[config.mk]
export PLATFORM = asap7
export DESIGN_NAME = phase_sequencer
export DESIGN_NICKNAME = d
export VERILOG_FILES = /design/src/rtl/phase_sequencer.sv
export SDC_FILE = /design/constraint.sdc
export NUM_CORES = 1
export LEC_CHECK = 0
export BUFFER_PORTS_ARGS = -buffer_cell BUFx2_ASAP7_75t_R
export CAP_MARGIN = 20
export CELL_PAD_IN_SITES_DETAIL_PLACEMENT = 2
export CELL_PAD_IN_SITES_GLOBAL_PLACEMENT = 2
export CORE_AREA = 1 1 9.8 10
export CORNER = WC
export DETAILED_ROUTE_END_ITERATION = 16
export DIE_AREA = 0 0 10.8 11
export GPL_ROUTABILITY_DRIVEN = 0
export PLACE_DENSITY = 0.76
export SLEW_MARGIN = 15
export SYNTH_ARGS = -nofsm -noshare
export SYNTH_HDL_FRONTEND = slang
export SYNTH_SLANG_ARGS = --single-unit
[constraint.sdc]
# times in ps, capacitances in fF
create_clock -name CLK -period 400 [get_ports CLK]
set_clock_uncertainty 15 [all_clocks]
set_input_delay 0 -clock CLK [delete_from_list [all_inputs] [get_ports CLK]]
set_output_delay 0 -clock CLK [all_outputs]
set_load 10 [all_outputs]
[src/rtl/phase_sequencer.sv]
// Instruction-cycle phase generator: one-hot FETCH/DECODE/EXECUTE/COMMIT strobes with
// wait-state stretching, an optional second E/C pass, run/step control and a sticky halt.
module phase_sequencer #(
  parameter int COUNT_WIDTH = 16,
  parameter int WAIT_MAX    = 15
) (
  input  logic                   CLK,
  input  logic                   RESET_N,
  input  logic                   RUN,
  input  logic                   STEP,
  input  logic                   HALT_REQ,
  input  logic                   WAIT,
  input  logic                   EXTEND,
  output logic                   FETCH,
  output logic                   DECODE,
  output logic                   EXECUTE,
  output logic                   COMMIT,
  output logic [1:0]             PHASEX,
  output logic                   HALTED,
  output logic                   TIMEOUT,
  output logic [COUNT_WIDTH-1:0] INSTR_COUNT
);

  localparam logic [2:0] S_IDLE = 3'd0;
  localparam logic [2:0] S_F    = 3'd1;
  localparam logic [2:0] S_D    = 3'd2;
  localparam logic [2:0] S_E    = 3'd3;
  localparam logic [2:0] S_C    = 3'd4;
  localparam logic [2:0] S_HALT = 3'd5;

  localparam logic [7:0] WAIT_LIM = 8'(WAIT_MAX);

  logic [2:0] state;
  logic [2:0] state_nxt;
  logic       halt_pend;
  logic       ext_flag;
  logic       pass2;
  logic [7:0] wait_cnt;
  logic       in_instr;
  logic       retire;
  logic       wait_hit;

  always_comb begin
    in_instr  = (state == S_F) || (state == S_D) || (state == S_E) || (state == S_C);
    wait_hit  = (state == S_E) && WAIT && (wait_cnt == WAIT_LIM);
    // A commit only retires when no second pass is still owed.
    retire    = (state == S_C) && !(ext_flag && !pass2);
    state_nxt = state;
    case (state)
      S_IDLE: if (RUN || STEP) state_nxt = S_F;
      S_F:    state_nxt = S_D;
      S_D:    state_nxt = S_E;
      S_E:    if (!WAIT || wait_hit) state_nxt = S_C;
      S_C: begin
        if (!retire)                    state_nxt = S_E;
        else if (halt_pend || HALT_REQ) state_nxt = S_HALT;
        else if (RUN)                   state_nxt = S_F;
        else                            state_nxt = S_IDLE;
      end
      S_HALT: if (!HALT_REQ && (RUN || STEP)) state_nxt = S_F;
      default: state_nxt = S_IDLE;
    endcase
  end

  always_ff @(posedge CLK) begin
    if (!RESET_N) begin
      state       <= S_IDLE;
      FETCH       <= 1'b0;
      DECODE      <= 1'b0;
      EXECUTE     <= 1'b0;
      COMMIT      <= 1'b0;
      PHASEX      <= 2'b00;
      HALTED      <= 1'b0;
      TIMEOUT     <= 1'b0;
      INSTR_COUNT <= '0;
      halt_pend   <= 1'b0;
      ext_flag    <= 1'b0;
      pass2       <= 1'b0;
      wait_cnt    <= 8'd0;
    end else begin
      state   <= state_nxt;
      FETCH   <= (state_nxt == S_F);
      DECODE  <= (state_nxt == S_D);
      EXECUTE <= (state_nxt == S_E);
      COMMIT  <= (state_nxt == S_C);
      HALTED  <= (state_nxt == S_HALT);
      case (state_nxt)
        S_D:     PHASEX <= 2'b01;
        S_E:     PHASEX <= 2'b10;
        S_C:     PHASEX <= 2'b11;
        default: PHASEX <= 2'b00;
      endcase
      TIMEOUT <= wait_hit;

      if (retire) INSTR_COUNT <= INSTR_COUNT + COUNT_WIDTH'(1);

      // Retire clears the latch even if HALT_REQ is still high; that request is consumed here.
      if (retire)                    halt_pend <= 1'b0;
      else if (in_instr && HALT_REQ) halt_pend <= 1'b1;

      if (state == S_D) begin
        ext_flag <= EXTEND;
        pass2    <= 1'b0;
      end else if (state == S_C) begin
        if (retire) ext_flag <= 1'b0;
        else        pass2    <= 1'b1;
      end

      if (state == S_E) begin
        if (WAIT && (wait_cnt < WAIT_LIM)) wait_cnt <= wait_cnt + 8'd1;
        else                               wait_cnt <= 8'd0;
      end
    end
  end

endmodule

[asap7_excerpts/config.mk]
# From asap7/config.mk (excerpt)
# The design's config.mk overrides what is set with ?=.
export DONT_USE_CELLS          = *x1p*_ASAP7* *xp*_ASAP7*
export DONT_USE_CELLS          += SDF* ICG*
export MIN_ROUTING_LAYER       ?= M2
export MIN_CLK_ROUTING_LAYER   ?= M4
export MAX_ROUTING_LAYER       ?= M7
[asap7_excerpts/tech.lef]
# From asap7/lef/asap7_tech_1x_201209.lef (excerpt)
LAYER M1
  TYPE ROUTING ;
  DIRECTION VERTICAL ;
  PITCH 0.036 ;
  WIDTH 0.018 ;
END M1
LAYER M2
  TYPE ROUTING ;
  DIRECTION HORIZONTAL ;
  WIDTH 0.018 ;
  PITCH 0.045 0.036 ;
END M2
LAYER M3
  TYPE ROUTING ;
  DIRECTION VERTICAL ;
  PITCH 0.036 ;
  WIDTH 0.018 ;
END M3
LAYER M4
  TYPE ROUTING ;
  DIRECTION HORIZONTAL ;
  PITCH 0.048 ;
  WIDTH 0.024 ;
END M4
LAYER M5
  TYPE ROUTING ;
  DIRECTION VERTICAL ;
  PITCH 0.048 ;
  WIDTH 0.024 ;
END M5
LAYER M6
  TYPE ROUTING ;
  DIRECTION HORIZONTAL ;
  PITCH 0.064 ;
  WIDTH 0.032 ;
END M6
LAYER M7
  TYPE ROUTING ;
  DIRECTION VERTICAL ;
  PITCH 0.064 ;
  WIDTH 0.032 ;
  TYPE ROUTING ;
  DIRECTION VERTICAL ;
END M7
# From asap7/lef/asap7sc7p5t_28_R_1x_220121a.lef (excerpt)
SITE asap7sc7p5t
  CLASS CORE ;
  SIZE 0.054 BY 0.270 ;
END asap7sc7p5t
[asap7_excerpts/setRC.tcl]
# From asap7/setRC.tcl (excerpt)
# kohm/um and fF/um, for estimates until the routed wires are extracted.
set_layer_rc -layer M2 -resistance 4.62311E-02 -capacitance 1.84542E-01
set_layer_rc -layer M3 -resistance 3.63251E-02 -capacitance 1.53955E-01
set_layer_rc -layer M4 -resistance 2.03083E-02 -capacitance 1.89434E-01
set_layer_rc -layer M5 -resistance 1.93005E-02 -capacitance 1.71593E-01
set_layer_rc -layer M6 -resistance 1.18619E-02 -capacitance 1.76146E-01
set_layer_rc -layer M7 -resistance 1.25311E-02 -capacitance 1.47030E-01
set_wire_rc -signal -resistance 3.23151E-02 -capacitance 1.73323E-01
set_wire_rc -clock -resistance 5.13971E-02 -capacitance 1.44549E-01
[asap7_excerpts/cells.lib]
/* Excerpt of the cell library that the flow read, with its values unchanged. Cells: for some kinds
   of gate, the type with the most total area after synthesis of the first run. Some cells of the
   worst setup path after layout of the first run are included. Delay tables are given for some arcs
   of that path. Where several tables fit an arc's edges, the slowest sets its delay; tables that
   set no delay on this path are left out. Units and nominal conditions, the same in each file, are
   given once. Everything else is left out. */
/* asap7/lib/NLDM/asap7sc7p5t_AO_RVT_SS_nldm_211120.lib.gz */
library (asap7sc7p5t_AO_RVT_SS_nldm_211120) {
  delay_model : table_lookup;
  capacitive_load_unit (1,ff);
  leakage_power_unit : "1pW";
  time_unit : "1ps";
  voltage_unit : "1V";
  nom_temperature : 100;
  nom_voltage : 0.63;
  operating_conditions (PVT_0P63V_100C) {
    process : 1;
    temperature : 100;
    voltage : 0.63;
  }
  lu_table_template (delay_template_7x7_x1) {
    variable_1 : input_net_transition;
    variable_2 : total_output_net_capacitance;
  }
  cell (AO21x2_ASAP7_75t_R) {
    area : 0.10206;
    pin (Y) {
      direction : output;
      function : "(A1 * A2) + (B)";
      timing () {
        related_pin : "B";
        timing_sense : positive_unate;
        timing_type : combinational;
        when : "(!A1 * A2)";
        cell_fall (delay_template_7x7_x1) {
          index_1 ("5, 10, 20, 40, 80, 160, 320");
          index_2 ("1.44, 2.88, 5.76, 11.52, 23.04, 46.08, 92.16");
          values ( \
            "38.4399, 43.774, 52.4978, 67.6541, 96.1192, 152.075, 263.587", \
            "39.7375, 45.0613, 53.7826, 68.9471, 97.401, 153.363, 264.876", \
            "42.0918, 47.4237, 56.1538, 71.3187, 99.7846, 155.75, 267.265", \
            "47.041, 52.3515, 61.021, 76.1931, 104.68, 160.657, 272.171", \
            "55.139, 60.6641, 69.5806, 84.8818, 113.386, 169.338, 280.856", \
            "67.0131, 72.8792, 82.3172, 97.9079, 126.645, 182.825, 294.26", \
            "83.2722, 89.7099, 99.6543, 115.884, 145.045, 201.709, 312.868" \
          );
        }
      }
    }
    pin (A1) {
      direction : input;
      capacitance : 0.514953;
    }
    pin (A2) {
      direction : input;
      capacitance : 0.529686;
    }
    pin (B) {
      direction : input;
      capacitance : 0.530288;
    }
  }
}
/* asap7/lib/NLDM/asap7sc7p5t_INVBUF_RVT_SS_nldm_220122.lib.gz */
library (asap7sc7p5t_INVBUF_RVT_SS_nldm_211120) {
  cell (INVx1_ASAP7_75t_R) {
    area : 0.04374;
    leakage_power () {
      value : 707.158;
    }
    pin (Y) {
      direction : output;
      function : "!A";
    }
    pin (A) {
      direction : input;
      capacitance : 0.578766;
    }
  }
}
/* asap7/lib/NLDM/asap7sc7p5t_OA_RVT_SS_nldm_211120.lib.gz */
library (asap7sc7p5t_OA_RVT_SS_nldm_211120) {
  lu_table_template (delay_template_7x7_x1) {
    variable_1 : input_net_transition;
    variable_2 : total_output_net_capacitance;
  }
  cell (OA211x2_ASAP7_75t_R) {
    area : 0.11664;
    pin (Y) {
      direction : output;
      function : "(A1 * B * C) + (A2 * B * C)";
      timing () {
        related_pin : "A1";
        timing_sense : positive_unate;
        timing_type : combinational;
        cell_fall (delay_template_7x7_x1) {
          index_1 ("5, 10, 20, 40, 80, 160, 320");
          index_2 ("1.44, 2.88, 5.76, 11.52, 23.04, 46.08, 92.16");
          values ( \
            "48.7493, 54.8439, 64.547, 80.7502, 109.99, 166.318, 278.167", \
            "49.9649, 56.0692, 65.7736, 81.9416, 111.195, 167.538, 279.357", \
            "52.2261, 58.3237, 67.9616, 84.1614, 113.373, 169.702, 281.57", \
            "56.8861, 62.9885, 72.6912, 88.8438, 118.083, 174.419, 286.267", \
            "65.9658, 72.1268, 81.8807, 97.9023, 127.023, 183.384, 295.138", \
            "79.7234, 86.2773, 96.5354, 113.163, 142.785, 199.203, 310.913", \
            "99.7409, 106.917, 117.877, 135.451, 165.633, 221.99, 334.234" \
          );
        }
      }
    }
    pin (A1) {
      direction : input;
      capacitance : 0.452518;
    }
    pin (A2) {
      direction : input;
      capacitance : 0.481403;
    }
    pin (B) {
      direction : input;
      capacitance : 0.364942;
    }
    pin (C) {
      direction : input;
      capacitance : 0.375156;
    }
  }
  cell (OA21x2_ASAP7_75t_R) {
    area : 0.10206;
    leakage_power () {
      value : 2495.68;
    }
    pin (Y) {
      direction : output;
      function : "(A1 * B) + (A2 * B)";
    }
    pin (A1) {
      direction : input;
      capacitance : 0.513005;
    }
    pin (A2) {
      direction : input;
      capacitance : 0.542924;
    }
    pin (B) {
      direction : input;
      capacitance : 0.531608;
    }
  }
}
/* asap7/lib/NLDM/asap7sc7p5t_SEQ_RVT_SS_nldm_220123.lib */
library (asap7sc7p5t_SEQ_RVT_SS_nldm_220123) {
  cell (DFFHQNx1_ASAP7_75t_R) {
    area : 0.2916;
    leakage_power () {
      value : 3148.24;
    }
    pin (QN) {
      direction : output;
      function : "IQN";
    }
    pin (CLK) {
      direction : input;
      capacitance : 0.446638;
    }
    pin (D) {
      direction : input;
      capacitance : 0.524726;
    }
    ff (IQN,IQNN) {
      clocked_on : "CLK";
      next_state : "!D";
    }
  }
}
/* asap7/lib/NLDM/asap7sc7p5t_SIMPLE_RVT_SS_nldm_211120.lib.gz */
library (asap7sc7p5t_SIMPLE_RVT_SS_nldm_211120) {
  lu_table_template (delay_template_7x7_x1) {
    variable_1 : input_net_transition;
    variable_2 : total_output_net_capacitance;
  }
  cell (AND2x2_ASAP7_75t_R) {
    area : 0.08748;
    leakage_power () {
      value : 2258.46;
    }
    pin (Y) {
      direction : output;
      function : "(A * B)";
    }
    pin (A) {
      direction : input;
      capacitance : 0.447496;
    }
    pin (B) {
      direction : input;
      capacitance : 0.490388;
    }
  }
  cell (OR3x2_ASAP7_75t_R) {
    area : 0.10206;
    pin (Y) {
      direction : output;
      function : "(A) + (B) + (C)";
      timing () {
        related_pin : "B";
        timing_sense : positive_unate;
        timing_type : combinational;
        cell_fall (delay_template_7x7_x1) {
          index_1 ("5, 10, 20, 40, 80, 160, 320");
          index_2 ("1.44, 2.88, 5.76, 11.52, 23.04, 46.08, 92.16");
          values ( \
            "53.0482, 59.4776, 69.5902, 86.3075, 115.956, 172.441, 284.269", \
            "54.2085, 60.6443, 70.8059, 87.5164, 117.149, 173.641, 285.449", \
            "56.3525, 62.7735, 72.9268, 89.6655, 119.319, 175.796, 287.619", \
            "60.5827, 67.0084, 77.1663, 93.875, 123.548, 180.038, 291.874", \
            "69.3493, 75.8327, 86.0612, 102.807, 132.52, 188.962, 300.766", \
            "82.1987, 88.9411, 99.6555, 116.986, 147.181, 203.794, 315.565", \
            "101.78, 109.084, 120.343, 138.316, 168.9, 226.076, 338.085" \
          );
        }
      }
    }
    pin (A) {
      direction : input;
      capacitance : 0.54974;
    }
    pin (B) {
      direction : input;
      capacitance : 0.50876;
    }
    pin (C) {
      direction : input;
      capacitance : 0.538296;
    }
  }
}
# [Cells and area after synthesis of the first run, for the excerpt's cell types]
[synth_cell_usage] cell_type="DFFHQNx1" n=34 total_area_um2=9.914
[synth_cell_usage] cell_type="INVx1" n=36 total_area_um2=1.575
[synth_cell_usage] cell_type="AND2x2" n=17 total_area_um2=1.487
[synth_cell_usage] cell_type="OA21x2" n=11 total_area_um2=1.123
[synth_cell_usage] cell_type="OA211x2" n=5 total_area_um2=0.583
[synth_cell_usage] cell_type="AO21x2" n=1 total_area_um2=0.102
[synth_cell_usage] cell_type="other types (25)" n=89 total_area_um2=9.215
[synth_cell_usage] cell_type="total" n=193 total_area_um2=23.999

# [Worst setup path after layout of the first run, arc by arc]
# Loads are pin plus wire capacitance. Wire resistance can move a delay away from a plain table lookup.
[layout_path_start] kind="register to register" launch_clock_arrival_ps=75.5
[layout_arcs] cell_type="DFFHQNx1" arc="CLK -> QN" edges="rise -> fall" wire_delay_in_ps=0.0 input_slew_ps=49.6 load_fF=1.43 arc_delay_ps=91.9 t_out_ps=167.4
[layout_arcs] cell_type="OR3x1" arc="B -> Y" edges="fall -> fall" wire_delay_in_ps=0.2 input_slew_ps=39.8 load_fF=1.29 arc_delay_ps=54.3 t_out_ps=221.8
[layout_arcs] cell_type="OR4x1" arc="A -> Y" edges="fall -> fall" wire_delay_in_ps=0.1 input_slew_ps=24.7 load_fF=2.34 arc_delay_ps=66.0 t_out_ps=287.9
[layout_arcs] cell_type="OR3x2" arc="B -> Y" edges="fall -> fall" wire_delay_in_ps=0.2 input_slew_ps=39.8 load_fF=6.35 arc_delay_ps=78.4 t_out_ps=366.5
[layout_arcs] cell_type="OA211x2" arc="A1 -> Y" edges="fall -> fall" wire_delay_in_ps=1.1 input_slew_ps=50.4 load_fF=0.59 arc_delay_ps=55.6 t_out_ps=423.2
[layout_arcs] cell_type="AO21x2" arc="B -> Y" edges="fall -> fall" wire_delay_in_ps=0.0 input_slew_ps=22.5 load_fF=0.62 arc_delay_ps=39.7 t_out_ps=462.9
[layout_path_end] arrival_time_ps=463.0 required_time_ps=461.1 setup_slack_ps=-1.9

==> impl_table.tex, run 1 <==
\begin{tabular}{lr}
\hline
Metric & Value \\
\hline
\multicolumn{2}{l}{\textbf{Status}} \\
\quad Outcome & complete, but fails checks \\
\quad Failing checks & setup timing \\
\multicolumn{2}{l}{\textbf{Drt}} \\
\quad Total via count in the routed design & between 1500 and 2000 \\
\quad Routed via count divided by cell count & 5.55 \\
\quad DRC marker count from the first detailed-route iteration & 33 \\
\quad Detailed-routing iteration count for the pre-antenna-repair pass & 3 \\
\quad Number of remaining DRC errors & 0 \\
\quad Wire length per cell after detailed routing & approximately 1.5 um \\
\quad Total wirelength of the detailed-routed design & around 490 um \\
\quad Routed length on M2 & around 210 um \\
\quad M4 Wirelength & 32 um \\
\quad M3 Routed Length & 225 um \\
\quad Remaining number of nets flagged by the antenna check after routing & 0 \\
\multicolumn{2}{l}{\textbf{Floorplanning}} \\
\quad Cell row count & 33 \\
\quad Number of primary I/O pins & 31 \\
\quad Total Die Area & $\sim$120 um2 \\
\quad Initial Utilization & between 30 and 40\% \\
\quad Die H & approximately 11 um \\
\quad Placeable core region & about 80 um2 \\
\quad Die Span X & 10.8 um \\
\multicolumn{2}{l}{\textbf{Logic synthesis}} \\
\quad Top cells by area in the synthesized netlist & DFFHQNx1\_ASAP7\_75t\_R (41\%), INVx1\_ASAP7\_75t\_R (6.6\%), AND2x2\_ASAP7\_75t\_R (6.2\%), OA21x2\_ASAP7\_75t\_R (4.7\%), AND3x1\_ASAP7\_75t\_R (4.4\%) \\
\quad Post-synthesis instance area & 24.0 um2 \\
\quad Leading cell types by count after synthesis & INVx1\_ASAP7\_75t\_R (36), DFFHQNx1\_ASAP7\_75t\_R (34), AND2x2\_ASAP7\_75t\_R (17), AND3x1\_ASAP7\_75t\_R (12), OA21x2\_ASAP7\_75t\_R (11) \\
\quad Area share of fa/ha/maj cells after synthesis & 0\% \\
\quad Compound-cell area share of the yosys netlist & 15.4\% \\
\quad Dominant combinational cell family by area after synthesis & simple AND/OR/NAND/NOR gates \\
\quad Sequential area share after synthesis & 41.3\% \\
\quad Synthesized instance count & approximately 190 \\
\quad Flops \& latches, synth & 34 \\
\quad Share of async-settable or async-resettable flops after synthesis & 0\% \\
\quad XOR/XNOR Fraction of Synth Area & 3.40\% \\
\quad Library cell occupying the most area in the post-synthesis netlist & DFFHQNx1\_ASAP7\_75t\_R \\
\quad Top-count cell post-synth & INVx1\_ASAP7\_75t\_R \\
\quad Warning count from the yosys run & 1 \\
\quad Share of synthesized cell area in and, or, nand and nor gates & $\sim$29\% \\
\quad Yosys top cell area share & 41.3\% \\
\quad Syn Nets & 200 \\
\quad Avg Inst Size Synth & around 0.12 um2 \\
\quad Post-synth cell types & 31 \\
\quad Leading register cell type out of synthesis & DFFHQNx1\_ASAP7\_75t\_R \\
\multicolumn{2}{l}{\textbf{Min path}} \\
\quad Worst min-delay path class & input port to register \\
\multicolumn{2}{l}{\textbf{STA}} \\
\quad Max-slew violation count & 0 \\
\quad Crit path time final & 402 ps \\
\quad Number of setup violations in the final report & 1 \\
\quad Min setup slack post-route & -1.90 ps \\
\quad Ratio of final minimum period to clock period & 100\% \\
\quad Final Hold Vio Count & 0 \\
\quad FMAX & approximately 2500 MHz \\
\quad RSZ-0062 raised after global routing & yes \\
\quad Worst slew margin relative to its limit & approximately half \\
\quad Tightest Pin Transition & approximately 160 ps \\
\multicolumn{2}{l}{\textbf{Power and ir drop}} \\
\quad Static leakage & $\sim$410 nW \\
\quad Total power per unit cell area & a little over 5000 mW/mm2 \\
\quad Max rail drop VDD & approximately 1100 uV \\
\multicolumn{2}{l}{\textbf{Cells and area}} \\
\quad Number of nets at the end of the flow & roughly 260 \\
\quad Number of inserted diodes & 0 \\
\quad Ratio of cells with drive above 1 in the final layout & slightly below 50\% \\
\quad Layout fillers & 505 \\
\quad Synthesis-to-finish area growth & 26.7\% \\
\quad Final Cell Area & 30.4 um2 \\
\multicolumn{2}{l}{\textbf{Global route}} \\
\quad GRT Resource Usage Total & around 5.4\% \\
\quad Pin count of the biggest net entering global routing & 32 \\
\quad Leftover overflow at the end of global routing & 0 \\
\quad First-pass GRT wire length & $\sim$830 um \\
\quad Number of global-route vias before repair & around 1800 \\
\multicolumn{2}{l}{\textbf{Placed design}} \\
\quad Detail Placement HPWL & 372 um \\
\quad Setup Slack @ Placement & -11.2 ps \\
\quad Port Buf Inserts & 30 \\
\quad Placed instance area & 28.6 um2 \\
\multicolumn{2}{l}{\textbf{Clocking}} \\
\quad H-tree lvl count & 2 \\
\quad Clock Pin Slew Worst Setup and Hold Paths & slightly below 50 ps \\
\quad TritonCTS clock tree & done \\
\quad Number of sinks handled by clock tree synthesis & 34 \\
\quad Worst-case clock buffer depth & 2 \\
\quad CTS root buffer & BUFx2\_ASAP7\_75t\_R \\
\quad TritonCTS buffer count & 5 \\
\quad Worst-skew pair later-pin latency & between 70 and 80 ps \\
\multicolumn{2}{l}{\textbf{Worst setup path}} \\
\quad Critical path peak fanout & 8 \\
\quad Setup Crit Path Kind & register to register \\
\quad Endpoint arrival time on the critical path & 463 ps \\
\quad Kind of capture point of the worst setup path & register \\
\quad Req. time, crit path & 461 ps \\
\quad Critical Path Source Type & register \\
\multicolumn{2}{l}{\textbf{Flow run}} \\
\quad Number of max-capacitance violations reported & 0 \\
\hline
\end{tabular}
worst max-delay path: stages (launching register included):
cell,delay (ps)
DFFHQNx1_ASAP7_75t_R,92
OR3x1_ASAP7_75t_R,54
OR4x1_ASAP7_75t_R,66
OR3x2_ASAP7_75t_R,78
OA211x2_ASAP7_75t_R,56
AO21x2_ASAP7_75t_R,40
final timing paths:
kind                                 startpoint              end  slack (ps)  cells past startpoint
worst max-delay path             INSTR_COUNT[2]  INSTR_COUNT[15]          -2                      5
worst min-delay path                   HALT_REQ        halt_pend           7                      4
worst max register to register   INSTR_COUNT[2]  INSTR_COUNT[15]          -2                      5
worst min register to register  INSTR_COUNT[14]  INSTR_COUNT[14]          69                      1
where the power goes:
group / leakage [nW] / total (mW) / switching [mW] / internal (mW)
Sequential: 87.1 / 0.0856 / 0.00154 / 0.0840
Combinational: 317 / 0.0315 / 0.0180 / 0.0132
Clock: 7.66 / 0.0406 / 0.0260 / 0.0146
Total: 412 / 0.158 / 0.0455 / 0.112
cells in the final DEF (no fill, tap or decap):
master                instances
AND2x2_ASAP7_75t_R           17
AND3x1_ASAP7_75t_R           12
AND3x2_ASAP7_75t_R            1
AND4x1_ASAP7_75t_R            3
AND5x1_ASAP7_75t_R            1
AO211x2_ASAP7_75t_R           1
AO21x1_ASAP7_75t_R            3
AO21x2_ASAP7_75t_R            1
AO221x1_ASAP7_75t_R           1
AOI211x1_ASAP7_75t_R          1
AOI21x1_ASAP7_75t_R           3
BUFx2_ASAP7_75t_R            74
BUFx3_ASAP7_75t_R             1
DFFHQNx1_ASAP7_75t_R         34
INVx1_ASAP7_75t_R            36
INVx3_ASAP7_75t_R             1
NAND2x1_ASAP7_75t_R           9
NOR2x1_ASAP7_75t_R            5
OA211x2_ASAP7_75t_R           5
OA21x2_ASAP7_75t_R           11
OAI21x1_ASAP7_75t_R           5
OAI22x1_ASAP7_75t_R           1
OR2x2_ASAP7_75t_R             3
OR3x1_ASAP7_75t_R             9
OR3x2_ASAP7_75t_R             1
OR4x1_ASAP7_75t_R             5
OR4x2_ASAP7_75t_R             4
OR5x1_ASAP7_75t_R             2
OR5x2_ASAP7_75t_R             2
XNOR2x1_ASAP7_75t_R           1
XNOR2x2_ASAP7_75t_R           4
through the flow:
stage	hold slack, ps	util, %	instances	total power [mW]	TNS [ps]
final	7.24	39.0	323	0.158	-1.90
after global routing	2.17	39.0	323	0.163	-22.4
after CTS	5.08	38.7	320	0.159	0
after detailed placement	51.6	36.7	299	0.119	-17.3
after global placement	50.1	36.7	299	0.119	-0.844
after floorplan	-8.47	-	193	0.114	-113
timing repair:
| item | in CTS | in global routing |
|---|---|---|
| pin swaps | 2 | 5 |
| hold buffers | 11 | 0 |
| endpoints found under the setup margin | 5 | 5 |
| gates resized for setup | 1 | 0 |
| endpoints found under the hold margin | 24 | 0 |
| setup buffers | 2 | 3 |
sequential cells by signal (all words and copies together) (netlist names):
name and cells:
HALTED 1, COMMIT 1, PHASEX 2, state 3, DECODE 1, EXECUTE 1
INSTR_COUNT 16, halt_pend 1, TIMEOUT 1, wait_cnt 4, ext_flag 1, pass2 1
FETCH 1
area by class of cell:
cell class | count | area [um2] | share of cell area (%)
clock buffer | 7 | 0.510 | 1.68
sequential | 34 | 9.91 | 32.6
timing repair buffer | 68 | 4.97 | 16.4
multi-input combinational | 111 | 11.4 | 37.6
tap | 66 | 1.92 | 6.33
inverter | 36 | 1.57 | 5.18
clock inverter | 1 | 0.0729 | 0.240
routing by layer:
layer,vias up,track usage [%],part of all wire [%]
M7,-,0,0
M3,54,10.1,46
M2,961,12.2,44
M4,19,2.14,6.6
M6,0,0,0
M5,0,1.71,2.9
M1,758,-,-
kinds of logic (layout without fill, tap and decap cells):
logic type                Yosys count  in the layout
DFF                                34             34
xor gates and xnor gates            5              5
AOI/OAI and AO/OA                  32             32
and+or+nand+nor                    74             74
buffers and inverters              48            112
No activity file was read; power rests on OpenSTA's default activity.
==> run 2: changes to the inputs <==
Settings changed: CELL_PAD_IN_SITES_DETAIL_PLACEMENT 2 to 0, CELL_PAD_IN_SITES_GLOBAL_PLACEMENT 2 to 1, CORE_AREA 1 1 9.8 10 to 1 1 9 9.2, DIE_AREA 0 0 10.8 11 to 0 0 10 10.2, PLACE_DENSITY 0.76 to 0.75.
==> impl_table.tex, run 2 (same netlist as run 1, synthesis figures left out) <==
\begin{tabular}{lr}
\hline
Metric & Value \\
\hline
\multicolumn{2}{l}{\textbf{Status}} \\
\quad Outcome & finished, final reports clean \\
\multicolumn{2}{l}{\textbf{Cells and area}} \\
\quad FF+latch area & between 9 and 10 um2 \\
\quad Final cell utilization of the core & between 40\% and 50\% \\
\quad Final Cell Area & 30.2 um2 \\
\quad Most frequent standard cell in the layout excluding fill and tap cells & BUFx2\_ASAP7\_75t\_R \\
\quad Ratio of cells with drive above 1 in the final layout & about half \\
\quad Synthesis-to-finish area growth & 25.7\% \\
\quad Max reg flops & 16 \\
\quad Most used cells in the layout excluding fill and tap cells & BUFx2\_ASAP7\_75t\_R (71), INVx1\_ASAP7\_75t\_R (36), DFFHQNx1\_ASAP7\_75t\_R (34) \\
\quad Largest register by flop count & INSTR\_COUNT \\
\quad Biggest regs & INSTR\_COUNT (16), wait\_cnt (4), state (3) \\
\quad Layout fillers & about 350 \\
\quad Number of nets at the end of the flow & 260 \\
\quad Number of inserted diodes & 0 \\
\quad Multi-input combinational cell area & around 11 um2 \\
\quad Final standard cell count with taps included and fillers excluded & between 300 and 400 \\
\multicolumn{2}{l}{\textbf{Worst setup path}} \\
\quad Critical path's largest stage delay & roughly 90 ps \\
\quad Cell Chain, Critical Path & OR3x1, OR4x1, OR3x2, OA211x2, AO21x2 \\
\quad Critical path peak fanout & 8 \\
\quad Cell with the biggest individual delay on the critical path & DFFHQNx1\_ASAP7\_75t\_R \\
\quad Endpoint arrival time on the critical path & 459 ps \\
\quad Kind of capture point of the worst setup path & register \\
\quad Bufs and invs on worst path & 0 \\
\quad Launching point of the worst reg2reg path & INSTR\_COUNT[2] \\
\quad Last element of the critical path & INSTR\_COUNT[15] \\
\quad Register-to-register setup slack & $\sim$3.8 ps \\
\quad Worst flop-to-flop path endpoint & INSTR\_COUNT[15] \\
\quad Start point of the critical path & INSTR\_COUNT[2] \\
\quad Crit path depth & 5 \\
\quad Critical Path Source Type & register \\
\quad Dominant delay contributor by cell family on the critical path & simple AND/OR/NAND/NOR gates \\
\quad Req. time, crit path & about 460 ps \\
\quad Setup Crit Path Kind & register to register \\
\quad Cell count of the worst reg-to-reg path & 5 \\
\multicolumn{2}{l}{\textbf{Drt}} \\
\quad Remaining number of nets flagged by the antenna check after routing & 0 \\
\quad Total via count in the routed design & about 1800 \\
\quad DRC marker count from the first detailed-route iteration & 76 \\
\quad Total wirelength of the detailed-routed design & approximately 420 um \\
\quad Wire length per cell after detailed routing & approximately 1.3 um \\
\quad Detailed-routing iteration count for the pre-antenna-repair pass & 2 \\
\quad Routed via count divided by cell count & 5.63 \\
\quad Number of remaining DRC errors & 0 \\
\multicolumn{2}{l}{\textbf{Floorplanning}} \\
\quad Cell row count & 30 \\
\quad Number of primary I/O pins & 31 \\
\quad Initial Utilization & 37.3\% \\
\quad Die Span X & about 10 um \\
\quad Placeable core region & between 60 and 70 um2 \\
\quad Die H & approximately 10 um \\
\quad Total Die Area & around 100 um2 \\
\multicolumn{2}{l}{\textbf{Global route}} \\
\quad Leftover overflow at the end of global routing & 0 \\
\quad Number of global-route vias before repair & 1684 \\
\quad Pin count of the biggest net entering global routing & 32 \\
\quad GRT Resource Usage Total & 5.41\% \\
\quad First-pass GRT wire length & a little over 700 um \\
\multicolumn{2}{l}{\textbf{STA}} \\
\quad RSZ-0062 raised after global routing & yes \\
\quad Number of setup violations in the final report & 0 \\
\quad Setup\_tns & 0 ps \\
\quad Worst slew margin relative to its limit & roughly 49\% \\
\quad Min setup slack post-route & about 3.8 ps \\
\quad Max-slew violation count & 0 \\
\quad FMAX & about 2500 MHz \\
\quad WHS & between 6 and 7 ps \\
\quad Crit path time final & between 300 and 400 ps \\
\quad Final Hold Vio Count & 0 \\
\quad Tightest Pin Transition & between 150 and 200 ps \\
\quad Ratio of final minimum period to clock period & between 90 and 100\% \\
\multicolumn{2}{l}{\textbf{Clocking}} \\
\quad CTS root buffer & BUFx2\_ASAP7\_75t\_R \\
\quad Worst-case clock buffer depth & 2 \\
\quad Number of sinks handled by clock tree synthesis & 34 \\
\quad Clock Pin Slew Worst Setup and Hold Paths & 51 ps \\
\quad H-tree lvl count & 2 \\
\quad Worst-skew pair later-pin latency & between 70 and 80 ps \\
\quad TritonCTS buffer count & 5 \\
\quad TritonCTS clock tree & done \\
\multicolumn{2}{l}{\textbf{Power and ir drop}} \\
\quad Total power per unit cell area & roughly 5500 mW/mm2 \\
\quad Tot Pwr & around 0.17 mW \\
\quad Static leakage & slightly above 400 nW \\
\quad Max rail drop VDD & 1360 uV \\
\multicolumn{2}{l}{\textbf{Placed design}} \\
\quad Port Buf Inserts & 30 \\
\quad Detail Placement HPWL & a little over 300 um \\
\quad Cell total after placement & approximately 290 \\
\quad Setup Slack @ Placement & -6.82 ps \\
\quad Placed instance area & approximately 28 um2 \\
\multicolumn{2}{l}{\textbf{Flow run}} \\
\quad Number of max-capacitance violations reported & 0 \\
\multicolumn{2}{l}{\textbf{Min path}} \\
\quad Worst min-delay path class & input port to register \\
\hline
\end{tabular}
-- run 2: changes by cell type in the layout (fill, tap and decap cells not counted), sizes merged --
| cell | previous run | this run |
|---|---|---|
| BUF | 75 | 73 |
| INV | 37 | 36 |
-- run 2: per-layer routing --
| layer | global-route usage (%) | vias to the layer above | wire length [um] |
|---|---|---|---|
| M1 | - | 752 | - |
| M2 | 11.8 | 930 | 183 |
| M3 | 9.81 | 65 | 187 |
| M4 | 2.96 | 22 | 36 |
| M5 | 1.97 | 0 | 15 |
| M6 | 0 | 0 | 0 |
| M7 | 0 | - | 0 |
-- run 2: worst min-delay path by stage --
| stage | startpoint | end | slack [ps] | cells past startpoint |
|---|---|---|---|---|
| 6_report | RESET_N | INSTR_COUNT[14] | 6 | 4 |
| 5_1_grt | HALT_REQ | halt_pend | 0.7 | 4 |
| 4_1_cts | HALT_REQ | halt_pend | 5 | 4 |
| 3_5_place_dp | EXTEND | ext_flag | 50 | 3 |
| 3_3_place_gp | EXTEND | ext_flag | 51 | 3 |
| 2_1_floorplan | RESET_N | state[0] | -8 | 1 |
-- run 2: area by class of cell --
| cell class | instances | area share [%] |
|---|---|---|
| multi-input combinational | 111 | 37.9 |
| sequential | 34 | 32.9 |
| timing repair buffer | 65 | 15.7 |
| tap | 60 | 5.80 |
| inverter | 36 | 5.22 |
| clock buffer | 8 | 2.51 |
-- run 2: where the power goes --
part / leakage [nW] / internal [mW] / total, mW / switching [mW]
Combinational: 312 / 0.0133 / 0.0316 / 0.0179
Sequential: 87.1 / 0.0839 / 0.0855 / 0.00149
Clock: 11.8 / 0.0236 / 0.0498 / 0.0262
-- run 2: timing repair --
| action | 4_1_cts | 5_1_grt |
|---|---|---|
| pin swaps | 2 | 1 |
| hold buffers | 12 | 0 |
| gates resized for setup | 1 | 0 |
| hold endpoints to repair | 27 | 0 |
| setup buffers | 0 | 1 |
| setup endpoints to repair | 3 | 3 |
-- run 2: worst register-to-register path: cells and delay by family, from the launching register on --
kind | cells | stage delay, ps
AOI/OAI and AO/OA | 2 | 95
DFF | 1 | 89
and+or+nand+nor | 3 | 199
==> run 3: changes to the inputs <==
Settings changed: CORE_AREA 1 1 9 9.2 to 1 1 7.8 10.6, DIE_AREA 0 0 10 10.2 to 0 0 8.8 11.6, PLACE_DENSITY 0.75 to 0.85.
==> impl_table.tex, run 3 (same netlist as run 1, synthesis figures left out) <==
\begin{tabular}{lr}
\hline
Metric & Value \\
\hline
\multicolumn{2}{l}{\textbf{Status}} \\
\quad Outcome & complete, but fails checks \\
\quad Failing checks & setup timing \\
\multicolumn{2}{l}{\textbf{Floorplanning}} \\
\quad Initial Utilization & between 30 and 40\% \\
\quad Die H & about 12 um \\
\quad Die Span X & approximately 8.8 um \\
\quad Total Die Area & 102 um2 \\
\quad Cell row count & 35 \\
\quad Placeable core region & between 60 and 70 um2 \\
\quad Number of primary I/O pins & 31 \\
\multicolumn{2}{l}{\textbf{STA}} \\
\quad Min setup slack post-route & -0.722 ps \\
\quad FMAX & 2500 MHz \\
\quad WHS & between 8 and 9 ps \\
\quad Crit path time final & 401 ps \\
\quad Worst slew margin relative to its limit & approximately half \\
\quad Number of setup violations in the final report & 1 \\
\quad Final Hold Vio Count & 0 \\
\quad Tightest Pin Transition & about 160 ps \\
\quad Ratio of final minimum period to clock period & 100\% \\
\quad Max-slew violation count & 0 \\
\quad RSZ-0062 raised after global routing & yes \\
\multicolumn{2}{l}{\textbf{Worst setup path}} \\
\quad Kind of capture point of the worst setup path & register \\
\quad Setup Crit Path Kind & register to register \\
\quad Critical path's largest stage delay & about 90 ps \\
\quad Bufs and invs on worst path & 0 \\
\quad Critical path peak fanout & 7 \\
\quad Cell with the biggest individual delay on the critical path & DFFHQNx1\_ASAP7\_75t\_R \\
\quad Dominant delay contributor by cell family on the critical path & simple AND/OR/NAND/NOR gates \\
\quad Cell Chain, Critical Path & OR3x1, OR4x1, OR3x2, OA211x2, AO21x2 \\
\quad Endpoint arrival time on the critical path & approximately 460 ps \\
\quad Critical Path Source Type & register \\
\quad Req. time, crit path & 458 ps \\
\multicolumn{2}{l}{\textbf{Global route}} \\
\quad Number of global-route vias before repair & $\sim$1700 \\
\quad GRT Resource Usage Total & under 10\% \\
\quad Leftover overflow at the end of global routing & 0 \\
\quad First-pass GRT wire length & between 600 and 700 um \\
\quad Pin count of the biggest net entering global routing & 32 \\
\multicolumn{2}{l}{\textbf{Cells and area}} \\
\quad Number of inserted diodes & 0 \\
\quad Most frequent standard cell in the layout excluding fill and tap cells & BUFx2\_ASAP7\_75t\_R \\
\quad Ratio of cells with drive above 1 in the final layout & between 40\% and 50\% \\
\quad Largest register by flop count & INSTR\_COUNT \\
\quad Final Cell Area & 30.3 um2 \\
\quad FF+latch area & 9.91 um2 \\
\quad Multi-input combinational cell area & roughly 11 um2 \\
\quad Max reg flops & 16 \\
\quad Layout fillers & about 350 \\
\quad Most used cells in the layout excluding fill and tap cells & BUFx2\_ASAP7\_75t\_R (65), INVx1\_ASAP7\_75t\_R (36), DFFHQNx1\_ASAP7\_75t\_R (34) \\
\quad Synthesis-to-finish area growth & 26.3\% \\
\quad Number of nets at the end of the flow & between 200 and 300 \\
\quad Biggest regs & INSTR\_COUNT (16), wait\_cnt (4), state (3) \\
\multicolumn{2}{l}{\textbf{Flow run}} \\
\quad Number of max-capacitance violations reported & 0 \\
\multicolumn{2}{l}{\textbf{Clocking}} \\
\quad CTS root buffer & BUFx2\_ASAP7\_75t\_R \\
\quad Number of sinks handled by clock tree synthesis & 34 \\
\quad Clock Pin Slew Worst Setup and Hold Paths & $\sim$51 ps \\
\quad H-tree lvl count & 2 \\
\quad TritonCTS buffer count & 5 \\
\quad TritonCTS clock tree & done \\
\quad Worst-case clock buffer depth & 2 \\
\quad Worst-skew pair later-pin latency & 77 ps \\
\multicolumn{2}{l}{\textbf{Placed design}} \\
\quad Port Buf Inserts & 30 \\
\quad Detail Placement HPWL & 308 um \\
\quad Placed instance area & 28.6 um2 \\
\multicolumn{2}{l}{\textbf{Drt}} \\
\quad Number of remaining DRC errors & 0 \\
\quad Total via count in the routed design & 1714 \\
\quad Detailed-routing iteration count for the pre-antenna-repair pass & 2 \\
\quad Remaining number of nets flagged by the antenna check after routing & 0 \\
\quad DRC marker count from the first detailed-route iteration & 16 \\
\quad Routed via count divided by cell count & around 5.3 \\
\quad Wire length per cell after detailed routing & 1.24 um \\
\quad Total wirelength of the detailed-routed design & roughly 400 um \\
\multicolumn{2}{l}{\textbf{Power and ir drop}} \\
\quad Static leakage & $\sim$410 nW \\
\quad Total power per unit cell area & roughly 5400 mW/mm2 \\
\quad Max rail drop VDD & approximately 1300 uV \\
\multicolumn{2}{l}{\textbf{Min path}} \\
\quad Worst min-delay path class & input port to register \\
\hline
\end{tabular}
[run 3: per-layer routing]
metal / up-vias / global-route usage, % / routed length, um
M6: 0 / 0 / 0
M7: - / 0 / 0
M3: 67 / 11.4 / 218
M4: 24 / 1.69 / 21
M1: 748 / - / -
M5: 0 / 2.11 / 17
M2: 875 / 9.14 / 141
[run 3: final cells by class]
class	instances	share of cell area, %
Sequential cell	34	32.7
Timing Repair Buffer	63	15.3
Tap cell	70	6.73
Multi-Input combinational cell	111	37.7
Clock buffer	8	2.36
Inverter	36	5.19
[run 3: worst paths after layout]
kind,startpoint,endpoint,slack (ps),depth (start not counted)
worst max register to register,INSTR_COUNT[3],INSTR_COUNT[15],-0.7,5
worst max-delay path,INSTR_COUNT[3],INSTR_COUNT[15],-0.7,5
worst min register to register,INSTR_COUNT[14],INSTR_COUNT[14],70,1
worst min-delay path,RUN,state[2],9,6
[run 3: timing repair]
action	in CTS	in global routing
pin swaps	4	5
hold buffers	12	0
setup buffers	0	2
endpoints found under the setup margin	5	6
gates resized for setup	1	0
hold endpoints to repair	25	0
[run 3: tightest hold or removal path: stages]
cell and delay [ps]:
BUFx2_ASAP7_75t_R 23, OA21x2_ASAP7_75t_R 30, BUFx2_ASAP7_75t_R 24, OAI22x1_ASAP7_75t_R 13, NOR2x1_ASAP7_75t_R 19, NOR2x1_ASAP7_75t_R 16
[run 3: report_power, final]
part	total (mW)	internal [mW]	switching [mW]
clock	0.0462	0.0206	0.0257
sequential	0.0854	0.0840	0.00136
combinational	0.0317	0.0134	0.0180
[run 3: per-stage QoR]
stage | setup slack, ps | total power, mW | instances | setup TNS (ps) | util (%)
CTS | -0.621 | 0.164 | 320 | -0.621 | 47.3
detailed placement | -4.31 | 0.119 | 300 | -4.31 | 44.8
floorplan | -31.5 | 0.114 | 193 | -113 | -
global route | -13.1 | 0.168 | 322 | -35.1 | 47.5
finish | -0.722 | 0.163 | 322 | -0.722 | 47.5
global placement | 0.780 | 0.119 | 300 | 0 | 44.8
